**src/rtl/div_unit_pkg.sv**
```systemverilog
// rtl/div_unit_pkg.sv - shared op encodings, state codes and constants for the divider unit
package div_unit_pkg;

    // ALU operation encodings shared with the decoder and scheduler.
    localparam logic [3:0] ALU_ADD  = 4'd0;
    localparam logic [3:0] ALU_SUB  = 4'd1;
    localparam logic [3:0] ALU_AND  = 4'd2;
    localparam logic [3:0] ALU_OR   = 4'd3;
    localparam logic [3:0] ALU_XOR  = 4'd4;
    localparam logic [3:0] ALU_SLL  = 4'd5;
    localparam logic [3:0] ALU_SRL  = 4'd6;
    localparam logic [3:0] ALU_SRA  = 4'd7;
    localparam logic [3:0] ALU_SLT  = 4'd8;
    localparam logic [3:0] ALU_SLTU = 4'd9;
    localparam logic [3:0] ALU_MUL  = 4'd10;
    localparam logic [3:0] ALU_DIV  = 4'd11;
    localparam logic [3:0] ALU_REMU = 4'd12;

    // Divider FSM state codes.
    typedef logic [1:0] div_state_t;
    localparam div_state_t ST_IDLE = 2'd0;
    localparam div_state_t ST_BUSY = 2'd1;
    localparam div_state_t ST_FIX  = 2'd2;
    localparam div_state_t ST_DONE = 2'd3;

    // One restoring iteration per quotient bit.
    localparam int DIV_ITERS = 32;
    localparam int DIV_CNT_W = $clog2(DIV_ITERS);

endpackage

```
**src/rtl/div_step.sv**
```systemverilog
// rtl/div_step.sv - one combinational radix-2 restoring division iteration
//
// Ports:
//   rem      in  W   partial remainder before the shift (always < divisor)
//   dvd_msb  in  1   dividend bit shifted into the remainder this step
//   divisor  in  W   divisor
//   rem_next out W   partial remainder after the conditional subtract
//   q_bit    out 1   quotient bit produced by this step
module div_step #(
    parameter int W = 32
) (
    input  logic [W-1:0] rem,
    input  logic         dvd_msb,
    input  logic [W-1:0] divisor,
    output logic [W-1:0] rem_next,
    output logic         q_bit
);

    // The shifted remainder needs one extra bit: 2*rem+1 can exceed W bits
    // for large unsigned divisors.
    logic [W:0] shifted;
    logic [W:0] diff;

    always_comb begin
        shifted = {rem, dvd_msb};
        diff    = shifted - {1'b0, divisor};
        // Because rem < divisor on entry, diff[W] is set exactly when the
        // subtraction borrows, i.e. when shifted < divisor.
        q_bit    = ~diff[W];
        rem_next = q_bit ? diff[W-1:0] : shifted[W-1:0];
    end

endmodule

```
**src/rtl/div_unit.sv**
```systemverilog
// rtl/div_unit.sv - iterative restoring divider (DIV signed quotient, REMU unsigned remainder)
//
// Optional feature macro: DIV_ZERO_FASTPATH_EN (divide-by-zero skips the iterations).
//
// Ports:
//   clk, reset        clock, asynchronous active-high reset
//   valid_in          scheduler issues an op this cycle
//   ALU_op            operation code (only ALU_DIV / ALU_REMU accepted)
//   rs1, rs2          dividend, divisor
//   ROB_entry         destination ROB tag
//   flush             squash any in-flight op
//   cdb_grant         CDB arbiter takes the presented result
//   ready             unit idle and able to accept
//   result_valid      result presented to the CDB arbiter
//   result            quotient (DIV) or remainder (REMU)
//   result_ROB_entry  tag of the presented result
module div_unit
    import div_unit_pkg::*;
#(
    parameter int XLEN  = 32,
    parameter int ROB_W = 4
) (
    input  logic             clk,
    input  logic             reset,
    input  logic             valid_in,
    input  logic [3:0]       ALU_op,
    input  logic [XLEN-1:0]  rs1,
    input  logic [XLEN-1:0]  rs2,
    input  logic [ROB_W-1:0] ROB_entry,
    input  logic             flush,
    input  logic             cdb_grant,
    output logic             ready,
    output logic             result_valid,
    output logic [XLEN-1:0]  result,
    output logic [ROB_W-1:0] result_ROB_entry
);

    localparam logic [DIV_CNT_W-1:0] CNT_LOAD = DIV_CNT_W'(DIV_ITERS - 1);

    div_state_t             state;
    logic [DIV_CNT_W-1:0]   count;
    logic [XLEN-1:0]        rem;
    logic [XLEN-1:0]        dvd;      // dividend shifts out of the top, quotient shifts in at the bottom
    logic [XLEN-1:0]        dvs;
    logic [ROB_W-1:0]       tag_q;
    logic                   is_div;
    logic                   neg_q;
    logic                   div_zero;

    logic                   accept;
    logic                   op_is_div;
    logic [XLEN-1:0]        rs1_mag;
    logic [XLEN-1:0]        rs2_mag;
    logic [XLEN-1:0]        step_rem;
    logic                   step_q;

    always_comb begin
        op_is_div = (ALU_op == ALU_DIV);
        accept    = valid_in && (op_is_div || (ALU_op == ALU_REMU));
        rs1_mag   = rs1[XLEN-1] ? -rs1 : rs1;
        rs2_mag   = rs2[XLEN-1] ? -rs2 : rs2;
    end

    div_step #(.W(XLEN)) u_step (
        .rem      (rem),
        .dvd_msb  (dvd[XLEN-1]),
        .divisor  (dvs),
        .rem_next (step_rem),
        .q_bit    (step_q)
    );

    always_ff @(posedge clk or posedge reset) begin
        if (reset) begin
            state            <= ST_IDLE;
            count            <= '0;
            rem              <= '0;
            dvd              <= '0;
            dvs              <= '0;
            tag_q            <= '0;
            is_div           <= 1'b0;
            neg_q            <= 1'b0;
            div_zero         <= 1'b0;
            result           <= '0;
            result_ROB_entry <= '0;
        end else if (flush) begin
            state <= ST_IDLE;
        end else begin
            case (state)
                ST_IDLE: begin
                    if (accept) begin
                        tag_q    <= ROB_entry;
                        is_div   <= op_is_div;
                        dvd      <= op_is_div ? rs1_mag : rs1;
                        dvs      <= op_is_div ? rs2_mag : rs2;
                        neg_q    <= op_is_div && (rs1[XLEN-1] ^ rs2[XLEN-1]);
                        div_zero <= (rs2 == '0);
                        rem      <= '0;
                        count    <= CNT_LOAD;
                        state    <= ST_BUSY;
`ifdef DIV_ZERO_FASTPATH_EN
                        // Dividing by zero leaves the dividend as remainder,
                        // so preload it and skip the iterations.
                        if (rs2 == '0) begin
                            rem   <= rs1;
                            state <= ST_FIX;
                        end
`endif
                    end
                end
                ST_BUSY: begin
                    rem <= step_rem;
                    dvd <= {dvd[XLEN-2:0], step_q};
                    if (count == '0) begin
                        state <= ST_FIX;
                    end else begin
                        count <= count - 1'b1;
                    end
                end
                ST_FIX: begin
                    // INT_MIN / -1 needs no special case: the magnitude
                    // quotient 0x80000000 negates to itself.
                    if (!is_div) begin
                        result <= rem;
                    end else if (div_zero) begin
                        result <= '1;
                    end else begin
                        result <= neg_q ? -dvd : dvd;
                    end
                    result_ROB_entry <= tag_q;
                    state            <= ST_DONE;
                end
                default: begin
                    if (cdb_grant) begin
                        state <= ST_IDLE;
                    end
                end
            endcase
        end
    end

    assign ready        = (state == ST_IDLE);
    assign result_valid = (state == ST_DONE);

endmodule

```
**config.mk**
```make
export PLATFORM = asap7
export DESIGN_NAME = div_unit
export DESIGN_NICKNAME = d
export VERILOG_FILES = /design/src/rtl/div_unit_pkg.sv /design/src/rtl/div_step.sv /design/src/rtl/div_unit.sv
export SDC_FILE = /design/constraint.sdc
export NUM_CORES = 1
export LEC_CHECK = 0
export BUFFER_PORTS_ARGS = -buffer_cell BUFx2_ASAP7_75t_R
export CORE_MARGIN = 2.5
export CORE_UTILIZATION = 36
export CORNER = WC
export CTS_BUF_LIST = BUFx4_ASAP7_75t_R
export DETAILED_ROUTE_END_ITERATION = 6
export PLACE_DENSITY = 0.6
export RECOVER_POWER = 25
export REMOVE_ABC_BUFFERS = 1
export SYNTH_ARGS = -nofsm -noshare
export SYNTH_HDL_FRONTEND = slang
export SYNTH_SLANG_ARGS = --single-unit
export TNS_END_PERCENT = 50
```
**constraint.sdc**
```tcl
# times in ps, capacitances in fF
create_clock -name clk -period 2180 [get_ports clk]
set_clock_uncertainty 5 [all_clocks]
set_input_delay 109 -clock clk [delete_from_list [all_inputs] [get_ports clk]]
set_output_delay 109 -clock clk [all_outputs]
set_load 0.5 [all_outputs]
```
==> results.yml, run 1 <==
run_status:
  outcome: "complete, but fails checks"
  violations: "max-slew violations"
cells_and_area:
  drive_gt1_frac: 0.387
  area_growth_pct: 10.0
  diodes: 0
  final_cell_area_sq_um: 186
  final_cell_mix: "146 x DFFASRHQNx1, 146 x TIEHIx1, 127 x BUFx2, 119 x XNOR2x2, 114 x INVx1"
  final_nets: 1526
  stdcell_count: 1619
  fill_cells: 2364
  post-route-util: 0.404
timing:
  drv_slew: 122
  grt_setup_unrepaired: "false"
  finalSetupViolCount: 0
  fmax_mhz: 1050
  worst_slew_pin_slew_ps: 634
  layout_min_cycle_time_ps: 949
  finalHoldViolations: 0
  relSlewSlack: -0.981
  fin_crit_sh: 0.435
  tns_ps: 0
min_path:
  hold_end: "tag_q[2]"
  hold_path_class: "input pin to flop"
  worstHoldStart: "ROB_entry[2]"
  min_path_cells: 2
global_route:
  overflow: 0
  m3_usage: 0.136
  use_m2: 0.148
  grt_use_m4: 0.0245
  grt-busiest-layer: "M2"
  grt_pass1_wl_microns: 6150
  grt_max_degree: 74
  grt_pass1_vias: 11000
  grt.total_usage: 0.0673
clock_network:
  hold_buffers: 0
  ctsLongestPathBuffers: 2
  cts.clk_slew.worst_paths_ps: 41
  tritoncts: "done"
  cts_sinks: 146
  post-cts-setup-buffers: 0
  htreeDepth: 4
  cts_resized: 0
  clkLatencyLatePin_ps: 118
  cts-buffers-inserted: 17
  cts.root.buffer_cell: "BUFx4"
placement:
  numPortBuffers: 114
  dp.cells: 1587
  dp_hpwl_microns: 3140
  place_congestion: 0.550
  place_area_sq_um: 183
logic_synthesis:
  syn_area_sq_um: 169
  syn_inst: 1243
  syn_area_per_cell_sq_um: 0.136
  synth.distinct_cells: 38
  synthXorXnorAreaFrac: 0.139
  synth-simple-area-share: 0.183
  seq_area_frac_synth: 0.327
  yosys_warnings: 1
  synth-adder-area-share: 0.0105
  synth_comb_area_leader: "compound AO/OA/AOI/OAI gates"
  synth_compound_area_frac: 0.272
  synthArstFlopShare: 1.00
  synth_seq_cells: 146
  synth-main-ff-cell: "DFFASRHQNx1"
worst_setup_path:
  rr_endpoint: "rem[15]"
  crit_path_start_kind: "flop"
  cp_common_cell: "AO21x1"
  critPathArrivalTime_ps: 1029
  end_kind: "flop"
  criticalPathCategory: "flop to flop"
  r2r-start: "dvs[0]"
  slowest_stage: "BUFx2"
  crit_path_max_fanout: 34
  critPathTopFamily: "compound AO/OA/AOI/OAI gates"
  worstPathRequired_ps: 2261
  ff2ff_path_depth: 14
  cp.buffers_inverters: 3
  rrSetupSlack_ps: 1231
  crit_path_cell_trace: "INVx1 > NAND2x1 > FAx1 > INVx1 > OA211x2 > OR3x1 > AO21x1 > AO21x1 > AO21x1 > XNOR2x2 > BUFx2 > AND2x2 > AND3x1 > AO221x1"
  slowest_delay_ps: 142
drt:
  vias_per_cell: 7.67
  wl_microns: 4050
  wl_per_cell_microns: 2.50
  post-route-drc-count: 0
  first_iter_violations: 353
  drt_pass1_iterations: 4
  antenna_left: 0
  vias: 12400
power_and_ir_drop:
  p_int_uw: 122
  pwr-share-seq: 0.437
  clock_power_share: 0.197
  switching_share: 0.366
  combPwrFrac: 0.366
  total_power_uw: 195
  power_switching_uw: 71.4
  peakVddDrop_mv: 0.428
  p_leak_uw: 1.92
  p_per_area_nw_per_um2: 1050
floorplanning:
  ioPinCount: 115
  initial_core_util: 0.367
  core_sq_um: 461
  die_w_microns: 26.7
  dieArea_sq_um: 712
  placementRows: 79
  die_h_microns: 26.7
run:
  drv_cap: 0
-- power groups by stage --
stage	Clock [uW]	Combinational, uW	Sequential, uW
3_3_place_gp	0	70.9	86.7
3_5_place_dp	0	71.3	86.9
6_report	38.4	71.3	85.3
5_1_grt	41.1	75.0	86.6
4_1_cts	38.9	71.6	85.3
2_1_floorplan	0	60.4	84.0
-- how the worst max path moves through the flow --
stage / start / to / slack, ps / depth (start not counted)
finish: dvs[0] / rem[15] / 1231 / 14
global route: dvs[0] / rem[15] / 1201 / 14
CTS: dvs[0] / rem[15] / 1238 / 14
detailed placement: dvs[0] / rem[23] / 1245 / 14
global placement: dvs[0] / rem[23] / 1256 / 14
floorplan: state[0] / dvd[26] / 1260 / 7
-- Yosys cell counts, types with 3 or more instances --
cell type	count	area share
AND4x1	13	0.0078
OR4x1	13	0.0078
MAJx2	12	0.0093
OA211x2	44	0.030
BUFx2	88	0.038
NAND3x1	21	0.020
AOI221x1	3	0.0036
AND5x1	4	0.0028
XOR2x2	28	0.027
AND2x2	74	0.038
AO221x1	40	0.034
AO32x1	36	0.025
OA222x2	4	0.0041
AO21x1	101	0.052
AND3x1	40	0.021
AO22x1	8	0.0062
AOI21x1	37	0.025
OAI21x1	44	0.030
OR3x1	50	0.026
NAND2x1	55	0.028
OA31x2	5	0.0065
XNOR2x2	119	0.11
DFFASRHQNx1	146	0.33
OA21x2	72	0.043
OR2x2	40	0.021
INVx1	114	0.029
NOR2x1	12	0.0062
OR5x1	6	0.0041
-- stage by stage --
step,hold slack (ps),setup slack (ps)
floorplan,73.4,1260
global placement,77.4,1256
detailed placement,78.1,1245
CTS,8.37,1238
global route,1.77,1201
finish,14.7,1231
-- cells by family after synthesis --
| logic type | after synthesis |
|---|---|
| xor+xnor | 147 |
| other cells | 1 |
| simple gates | 329 |
| compound gates | 405 |
| flops | 146 |
| fa+ha+maj | 13 |
| buf+inv | 202 |
-- state kept, by name, summed over array words and instances (netlist names), 2 cells and up --
name	count
dvd	32
dvs	32
rem	32
result	32
count	5
result_ROB_entry	4
tag_q	4
state	2
-- cell type report --
type                            count  area [sq um]  area share
Multi-Input combinational cell    894           102       0.550
Sequential cell                   146          55.3       0.297
Timing Repair Buffer              129          9.46      0.0508
Tie cell                          146          6.39      0.0343
Inverter                          114          4.99      0.0268
Tap cell                          158          4.61      0.0247
Clock buffer                       18          1.84     0.00986
Clock inverter                     14          1.12     0.00603
-- routing by layer --
metal	wire [microns]	part of all wire
M2	1530	0.38
M4	353	0.087
M6	0	0
M7	0	0
M5	173	0.043
M3	2000	0.49
Power figures use the tool's default switching activity.
==> run 2: changes to the inputs <==
--- a/config.mk
+++ b/config.mk
@@ -5,13 +5,14 @@
 export SDC_FILE = /design/constraint.sdc
 export NUM_CORES = 1
 export LEC_CHECK = 0
+export ABC_AREA = 1
 export BUFFER_PORTS_ARGS = -buffer_cell BUFx2_ASAP7_75t_R
 export CORE_MARGIN = 2.5
 export CORE_UTILIZATION = 36
 export CORNER = WC
 export CTS_BUF_LIST = BUFx4_ASAP7_75t_R
 export DETAILED_ROUTE_END_ITERATION = 6
-export PLACE_DENSITY = 0.6
+export PLACE_DENSITY = 0.61
 export RECOVER_POWER = 25
 export REMOVE_ABC_BUFFERS = 1
 export SYNTH_ARGS = -nofsm -noshare
==> constraint.sdc (replaced) <==
# times in ps, capacitances in fF
create_clock -name clk -period 800 [get_ports clk]
set_clock_uncertainty 5 [all_clocks]
set_input_delay 40 -clock clk [delete_from_list [all_inputs] [get_ports clk]]
set_output_delay 40 -clock clk [all_outputs]
set_load 0.5 [all_outputs]
==> run 2 against run 1 <==
The run still ends with max-slew violations unresolved. Cell count is 34% higher. Combinational power increased to 3.9 times the previous value. Via count is 19% higher. Clock power rose to 2.6 times the previous value. Die area rose by 13%. Hold slack worse by 6.7 ps. Synthesized area rose by 16%. Flip-flop and latch count unchanged. Power rose to 3.1 times the previous value. Largest cell class unchanged. Highest routed layer unchanged.
==> results.yml, run 2 <==
timing:
  grt_setup_unrepaired: "false"
  fin_crit_sh: 0.892
  worst_slew_pin_slew_ps: 685
  drv_slew: 107
  fmax_mhz: 1400
  finalSetupViolCount: 0
  layout_min_cycle_time_ps: 714
  layout_setup_ws_ps: 86.2
  hold_slack_ps: 8.06
  finalHoldViolations: 0
  relSlewSlack: -1.14
clock_network:
  cts.root.buffer_cell: "BUFx4"
  post-cts-setup-buffers: 0
  cts_resized: 0
  cts_sinks: 146
  tritoncts: "done"
  cts-buffers-inserted: 17
  clkLatencyLatePin_ps: 116
  cts.clk_slew.worst_paths_ps: 37
  hold_buffers: 114
  ctsLongestPathBuffers: 2
  htreeDepth: 4
worst_setup_path:
  critPathTopFamily: "compound AO/OA/AOI/OAI gates"
  crit_path_cell_trace: "INVx1 > NOR2x1 > INVx1 > FAx1 > INVx1 > OAI21x1 > AOI21x1 > NAND2x1 > AOI21x1 > OAI21x1 > NAND3x1 > NAND2x2 > BUFx6f > OAI21x1 > OAI21x1"
  slowest_delay_ps: 96
  crit_path_start_kind: "flop"
  slowest_stage: "DFFASRHQNx1"
  worstPathRequired_ps: 878
  critPathArrivalTime_ps: 792
  end_kind: "flop"
  cp_common_cell: "OAI21x1"
  criticalPathCategory: "flop to flop"
  crit_path_max_fanout: 21
  cp.buffers_inverters: 4
global_route:
  grt.total_usage: 0.0700
  overflow: 0
  grt_pass1_vias: 13600
  grt_pass1_wl_microns: 7220
  grt_max_degree: 56
cells_and_area:
  fill_cells: 2714
  final_cell_mix: "259 x INVx1, 249 x BUFx2, 227 x OAI21x1, 176 x NOR2x1, 157 x NAND2x1"
  register_area_sq_um: 55.3
  drive_gt1_frac: 0.266
  post-route-util: 0.421
  area_growth_pct: 14.4
  stdcell_count: 2169
  diodes: 0
  multiInputGateArea_sq_um: 124
  final_nets: 2064
  final_common_cell: "INVx1"
logic_synthesis:
  synth_compound_area_frac: 0.294
  synth-main-ff-cell: "DFFASRHQNx1"
  synth_seq_cells: 146
  synthXorXnorAreaFrac: 0.0850
  syn_area_per_cell_sq_um: 0.121
  synth_comb_area_leader: "compound AO/OA/AOI/OAI gates"
  synth_top_area_cell: "DFFASRHQNx1"
  synth_most_common_cell: "INVx1"
  synth_top_area_share: 0.282
  synth-adder-area-share: 0.00304
  syn_inst: 1624
  yosys-top-cells-area: "DFFASRHQNx1 28%, OAI21x1 13%, NOR2x1 7.8%"
  yosys_warnings: 1
  syn_area_sq_um: 196
  synthArstFlopShare: 1.00
  synth_top_cells_by_count: "262 x INVx1, 227 x OAI21x1, 176 x NOR2x1"
  synth.distinct_cells: 41
  seq_area_frac_synth: 0.282
  synth-simple-area-share: 0.249
power_and_ir_drop:
  power_switching_uw: 259
  clock_power_share: 0.168
  pwr-share-seq: 0.367
  peakVddDrop_mv: 0.930
  combPwrFrac: 0.465
  p_per_area_nw_per_um2: 2680
  p_leak_uw: 2.38
  switching_share: 0.431
  p_int_uw: 341
drt:
  m2Wirelength_microns: 1750
  vias: 14800
  vias_per_cell: 6.83
  drt_pass1_iterations: 4
  post-route-drc-count: 0
  wl_per_cell_microns: 2.15
  wl_microns: 4660
  first_iter_violations: 232
  wl_m3_microns: 2420
  antenna_left: 0
  m4_length_microns: 338
floorplanning:
  die_h_microns: 28.4
  die_w_microns: 28.4
  placementRows: 85
  core_sq_um: 534
  initial_core_util: 0.368
  ioPinCount: 115
  dieArea_sq_um: 804
placement:
  dp_hpwl_microns: 3790
  pre_cts_slack_ps: 103
  numPortBuffers: 114
  dp.cells: 2014
  place_congestion: 0.584
run_status:
  outcome: "complete, but fails checks"
  violations: "max-slew violations"
run:
  drv_cap: 0
min_path:
  hold_path_class: "input pin to flop"
run 2: cell types whose count changed in the layout (fill, tap and decap cells not counted), sizes merged, moves of 40 or more:
cell / previous run / this run
INV: 128 / 281
OAI21: 44 / 227
OA211: 44 / 4
XNOR2: 119 / 35
AOI21: 37 / 79
NOR2: 12 / 183
NAND2: 55 / 170
XOR2: 28 / 68
BUF: 147 / 278
run 2: cells by family (layout without fill, tap and decap cells):
logic type | count (synthesis) | in the layout
AOI/OAI and AO/OA | 523 | 523
xor gates and xnor gates | 103 | 103
adders and majority gates | 4 | 4
buffers and inverters | 329 | 559
DFF | 146 | 146
other | 1 | 146
and+or+nand+nor | 518 | 518
run 2: layout make-up:
cell class | instances | area share
Tap cell | 170 | 0.0221
Multi-Input combinational cell | 1148 | 0.552
Clock buffer | 20 | 0.00908
Inverter | 269 | 0.0532
Sequential cell | 146 | 0.246
Clock inverter | 12 | 0.00376
Tie cell | 146 | 0.0284
Timing Repair Buffer | 258 | 0.0852
run 2: worst paths after layout:
kind                             from  cells after the start  slack, ps         end
hold / removal                 rs1[8]                      5          8      dvd[8]
setup / recovery              dvd[31]                     15         86     rem[27]
setup reg to reg              dvd[31]                     15         86     rem[27]
hold reg to reg            result[26]                      1         76  result[26]
max in group asynchronous       reset                      6        199     dvd[26]
min in group asynchronous       reset                      5        185    tag_q[2]
run 2: through the flow:
step	area (sq um)	total power [uW]	setup TNS, ps
after CTS	224	604	0
after detailed placement	213	495	0
after global routing	225	628	0
after floorplan	198	454	-15035
final	225	602	0
after global placement	213	493	0
run 2: power by group through the flow:
stage | Sequential [uW] | Clock (uW) | Combinational (uW)
after floorplan | 217 | 0 | 237
after global placement | 225 | 0 | 269
after detailed placement | 225 | 0 | 270
after CTS | 221 | 103 | 280
after global routing | 224 | 108 | 296
final | 221 | 101 | 280
run 2: metal layers:
metal | vias to the layer above | share of wire | track usage
M2 | 8266 | 0.38 | 0.153
M6 | 0 | 0 | 0
M4 | 106 | 0.073 | 0.0163
M3 | 643 | 0.52 | 0.151
M1 | 5795 | - | -
M5 | 0 | 0.031 | 0.0167
M7 | - | 0 | 0
run 2: worst register-to-register path, stage by stage, from the launching register on:
cell	delay (ps)
DFFASRHQNx1	96
INVx1	42
NOR2x1	34
INVx1	25
FAx1	59
INVx1	36
OAI21x1	19
AOI21x1	30
NAND2x1	35
AOI21x1	34
OAI21x1	40
NAND3x1	34
NAND2x2	65
BUFx6f	69
OAI21x1	38
OAI21x1	24
==> run 3: changes to the inputs <==
--- a/config.mk
+++ b/config.mk
@@ -17,5 +17,7 @@
 export REMOVE_ABC_BUFFERS = 1
 export SYNTH_ARGS = -nofsm -noshare
 export SYNTH_HDL_FRONTEND = slang
+export SYNTH_HIERARCHICAL = 1
+export SYNTH_MINIMUM_KEEP_SIZE = 0
 export SYNTH_SLANG_ARGS = --single-unit
 export TNS_END_PERCENT = 50
==> run 3 against run 2 <==
The run still ends with max-slew violations unresolved. First-iteration DRC count fell by 12%. Global-route usage rose by 0.062 points. Synthesized area rose by 8.2%. Highest routed layer unchanged.
==> results.yml, run 3 <==
timing:
  tns_ps: 0
  drv_slew: 70
  grt_setup_unrepaired: "false"
  fmax_mhz: 1320
  worst_slew_pin_slew_ps: 480
  layout_min_cycle_time_ps: 757
  finalSetupViolCount: 0
  relSlewSlack: -0.501
  fin_crit_sh: 0.946
  finalHoldViolations: 0
placement:
  numPortBuffers: 114
  dp_hpwl_microns: 3970
  place_congestion: 0.586
floorplanning:
  die_h_microns: 29.3
  dieArea_sq_um: 858
  die_w_microns: 29.3
  placementRows: 89
  initial_core_util: 0.365
  core_sq_um: 583
  ioPinCount: 115
logic_synthesis:
  syn_area_sq_um: 212
  syn_area_per_cell_sq_um: 0.117
  synth_comb_area_leader: "simple AND/OR/NAND/NOR gates"
  synth_top_area_share: 0.260
  synth.distinct_cells: 39
  synth_seq_cells: 146
  synthArstFlopShare: 1.00
  synth-adder-area-share: 0.00220
  seq_area_frac_synth: 0.260
  synth_most_common_cell: "INVx1"
  synth_top_cells_by_count: "279 x INVx1, 214 x NAND2x1, 203 x NOR2x1"
  synth_top_area_cell: "DFFASRHQNx1"
  synth-simple-area-share: 0.289
  synth_compound_area_frac: 0.272
  synthXorXnorAreaFrac: 0.0823
  synth-main-ff-cell: "DFFASRHQNx1"
  yosys-top-cells-area: "DFFASRHQNx1 26%, OAI21x1 10%, NAND2x1 8.8%"
  yosys_warnings: 33
  syn_inst: 1817
drt:
  vias_per_cell: 6.77
  vias: 16200
  first_iter_violations: 205
  wl_per_cell_microns: 2.11
  post-route-drc-count: 0
  m2Wirelength_microns: 2140
  antenna_left: 0
  wl_microns: 5040
  drt_pass1_iterations: 4
  wl_m3_microns: 2430
  m4_length_microns: 337
clock_network:
  cts_sinks: 146
  clkLatencyLatePin_ps: 128
  ctsLongestPathBuffers: 2
  htreeDepth: 4
  cts.clk_slew.worst_paths_ps: 41
  cts-buffers-inserted: 17
  tritoncts: "done"
  cts.root.buffer_cell: "BUFx4"
power_and_ir_drop:
  clock_power_share: 0.167
  peakVddDrop_mv: 1.20
  pwr-share-seq: 0.314
  switching_share: 0.451
  combPwrFrac: 0.519
  total_power_uw: 662
  p_per_area_nw_per_um2: 2720
  p_int_uw: 361
  power_switching_uw: 299
  p_leak_uw: 2.63
worst_setup_path:
  end_kind: "flop"
  slowest_delay_ps: 99
  critPathArrivalTime_ps: 846
  criticalPathCategory: "flop to flop"
  critPathTopFamily: "simple AND/OR/NAND/NOR gates"
  worstPathRequired_ps: 889
  slowest_stage: "DFFASRHQNx1"
  crit_path_max_fanout: 19
  crit_path_cell_trace: "INVx1 > NOR2x1 > FAx1 > INVx1 > AOI21x1 > OAI21x1 > OAI21x1 > NAND2x1 > AOI21x1 > OAI21x1 > NAND2x2 > INVx6 > AOI21x1 > AND4x1 > AO21x1"
  crit_path_start_kind: "flop"
  cp.buffers_inverters: 3
global_route:
  grt_pass1_wl_microns: 7850
  grt.total_usage: 0.0706
  grt_max_degree: 88
  overflow: 0
  grt_pass1_vias: 14900
cells_and_area:
  final_nets: 2281
  area_growth_pct: 14.4
  drive_gt1_frac: 0.277
  post-route-util: 0.417
  register_area_sq_um: 55.3
  multiInputGateArea_sq_um: 137
  final_common_cell: "BUFx2"
  final_cell_mix: "300 x BUFx2, 276 x INVx1, 214 x NAND2x1, 203 x NOR2x1, 184 x OAI21x1"
  fill_cells: 2957
  diodes: 0
run_status:
  outcome: "complete, but fails checks"
  violations: "max-slew violations"
min_path:
  hold_path_class: "input pin to flop"
run:
  drv_cap: 0
-- run 3: cell types whose count changed after synthesis, sizes merged, moves of 7 or more --
cell   delta
AOI21    +79
OR2      +11
OA21     -17
INV      +19
AO22      -7
OAI21    -43
XOR2     +12
NOR2     +29
NAND2    +49
BUF      +23
AND2     +34
AND4     +30
-- run 3: metal layers --
| layer | track usage | vias to the layer above | part of all wire |
|---|---|---|---|
| M3 | 0.138 | 697 | 0.48 |
| M2 | 0.171 | 8986 | 0.43 |
| M1 | - | 6428 | - |
| M6 | 0 | 0 | 0 |
| M5 | 0.0175 | 0 | 0.027 |
| M7 | 0 | - | 0 |
| M4 | 0.0163 | 103 | 0.067 |
-- run 3: repair_timing --
action | in CTS | in global routing
hold buffers | 161 | 9
setup buffers | 0 | 0
endpoints found under the hold margin | 116 | 9
-- run 3: per-stage QoR --
stage / area, sq um / hold WS, ps / cells / setup slack, ps
after floorplan: 212 / 41.6 / 1879 / -269
after CTS: 243 / 0.333 / 2385 / 44.5
after global placement: 227 / 77.0 / 2192 / 63.8
after global routing: 243 / 0.370 / 2394 / 8.13
after detailed placement: 227 / 78.3 / 2192 / 54.3
final: 243 / 14.2 / 2394 / 43.1
-- run 3: power groups by stage --
stage	clock network, uW	registers, uW	logic, uW
after global placement	0	211	329
after floorplan	0	207	290
after detailed placement	0	211	331
after CTS	112	208	344
final	110	208	344
after global routing	119	211	363
-- run 3: cell type report --
class	instances	area share
Multi-Input combinational cell	1299	0.564
Timing Repair Buffer	305	0.0921
Clock buffer	18	0.00756
Tap cell	178	0.0214
Sequential cell	146	0.228
Clock inverter	14	0.00792
Tie cell	146	0.0263
Inverter	288	0.0528
-- run 3: worst min-delay path, cell delays in order --
cell and delay, ps:
BUFx2 19, BUFx2 27, INVx1 15, XOR2x2 40
AO21x1 29
-- run 3: kinds of logic (layout without fill, tap and decap cells) --
family                     Yosys count  in the layout
adders and majority gates            3              3
and+or+nand+nor                    664            664
other                                1            146
xor gates and xnor gates           109            109
buffers and inverters              371            625
AOI/OAI and AO/OA                  523            523
DFF                                146            146
-- run 3: worst paths after layout --
kind | end | slack (ps) | from | depth (start not counted)
worst max-delay path | rem[1] | 43 | dvd[31] | 15
worst min-delay path | dvs[23] | 14 | rs2[23] | 5
worst max register to register | rem[1] | 43 | dvd[31] | 15
worst min register to register | result[0] | 77 | result[0] | 1
max in group asynchronous | dvd[26] | 429 | reset | 7
min in group asynchronous | rem[23] | 45 | reset | 6
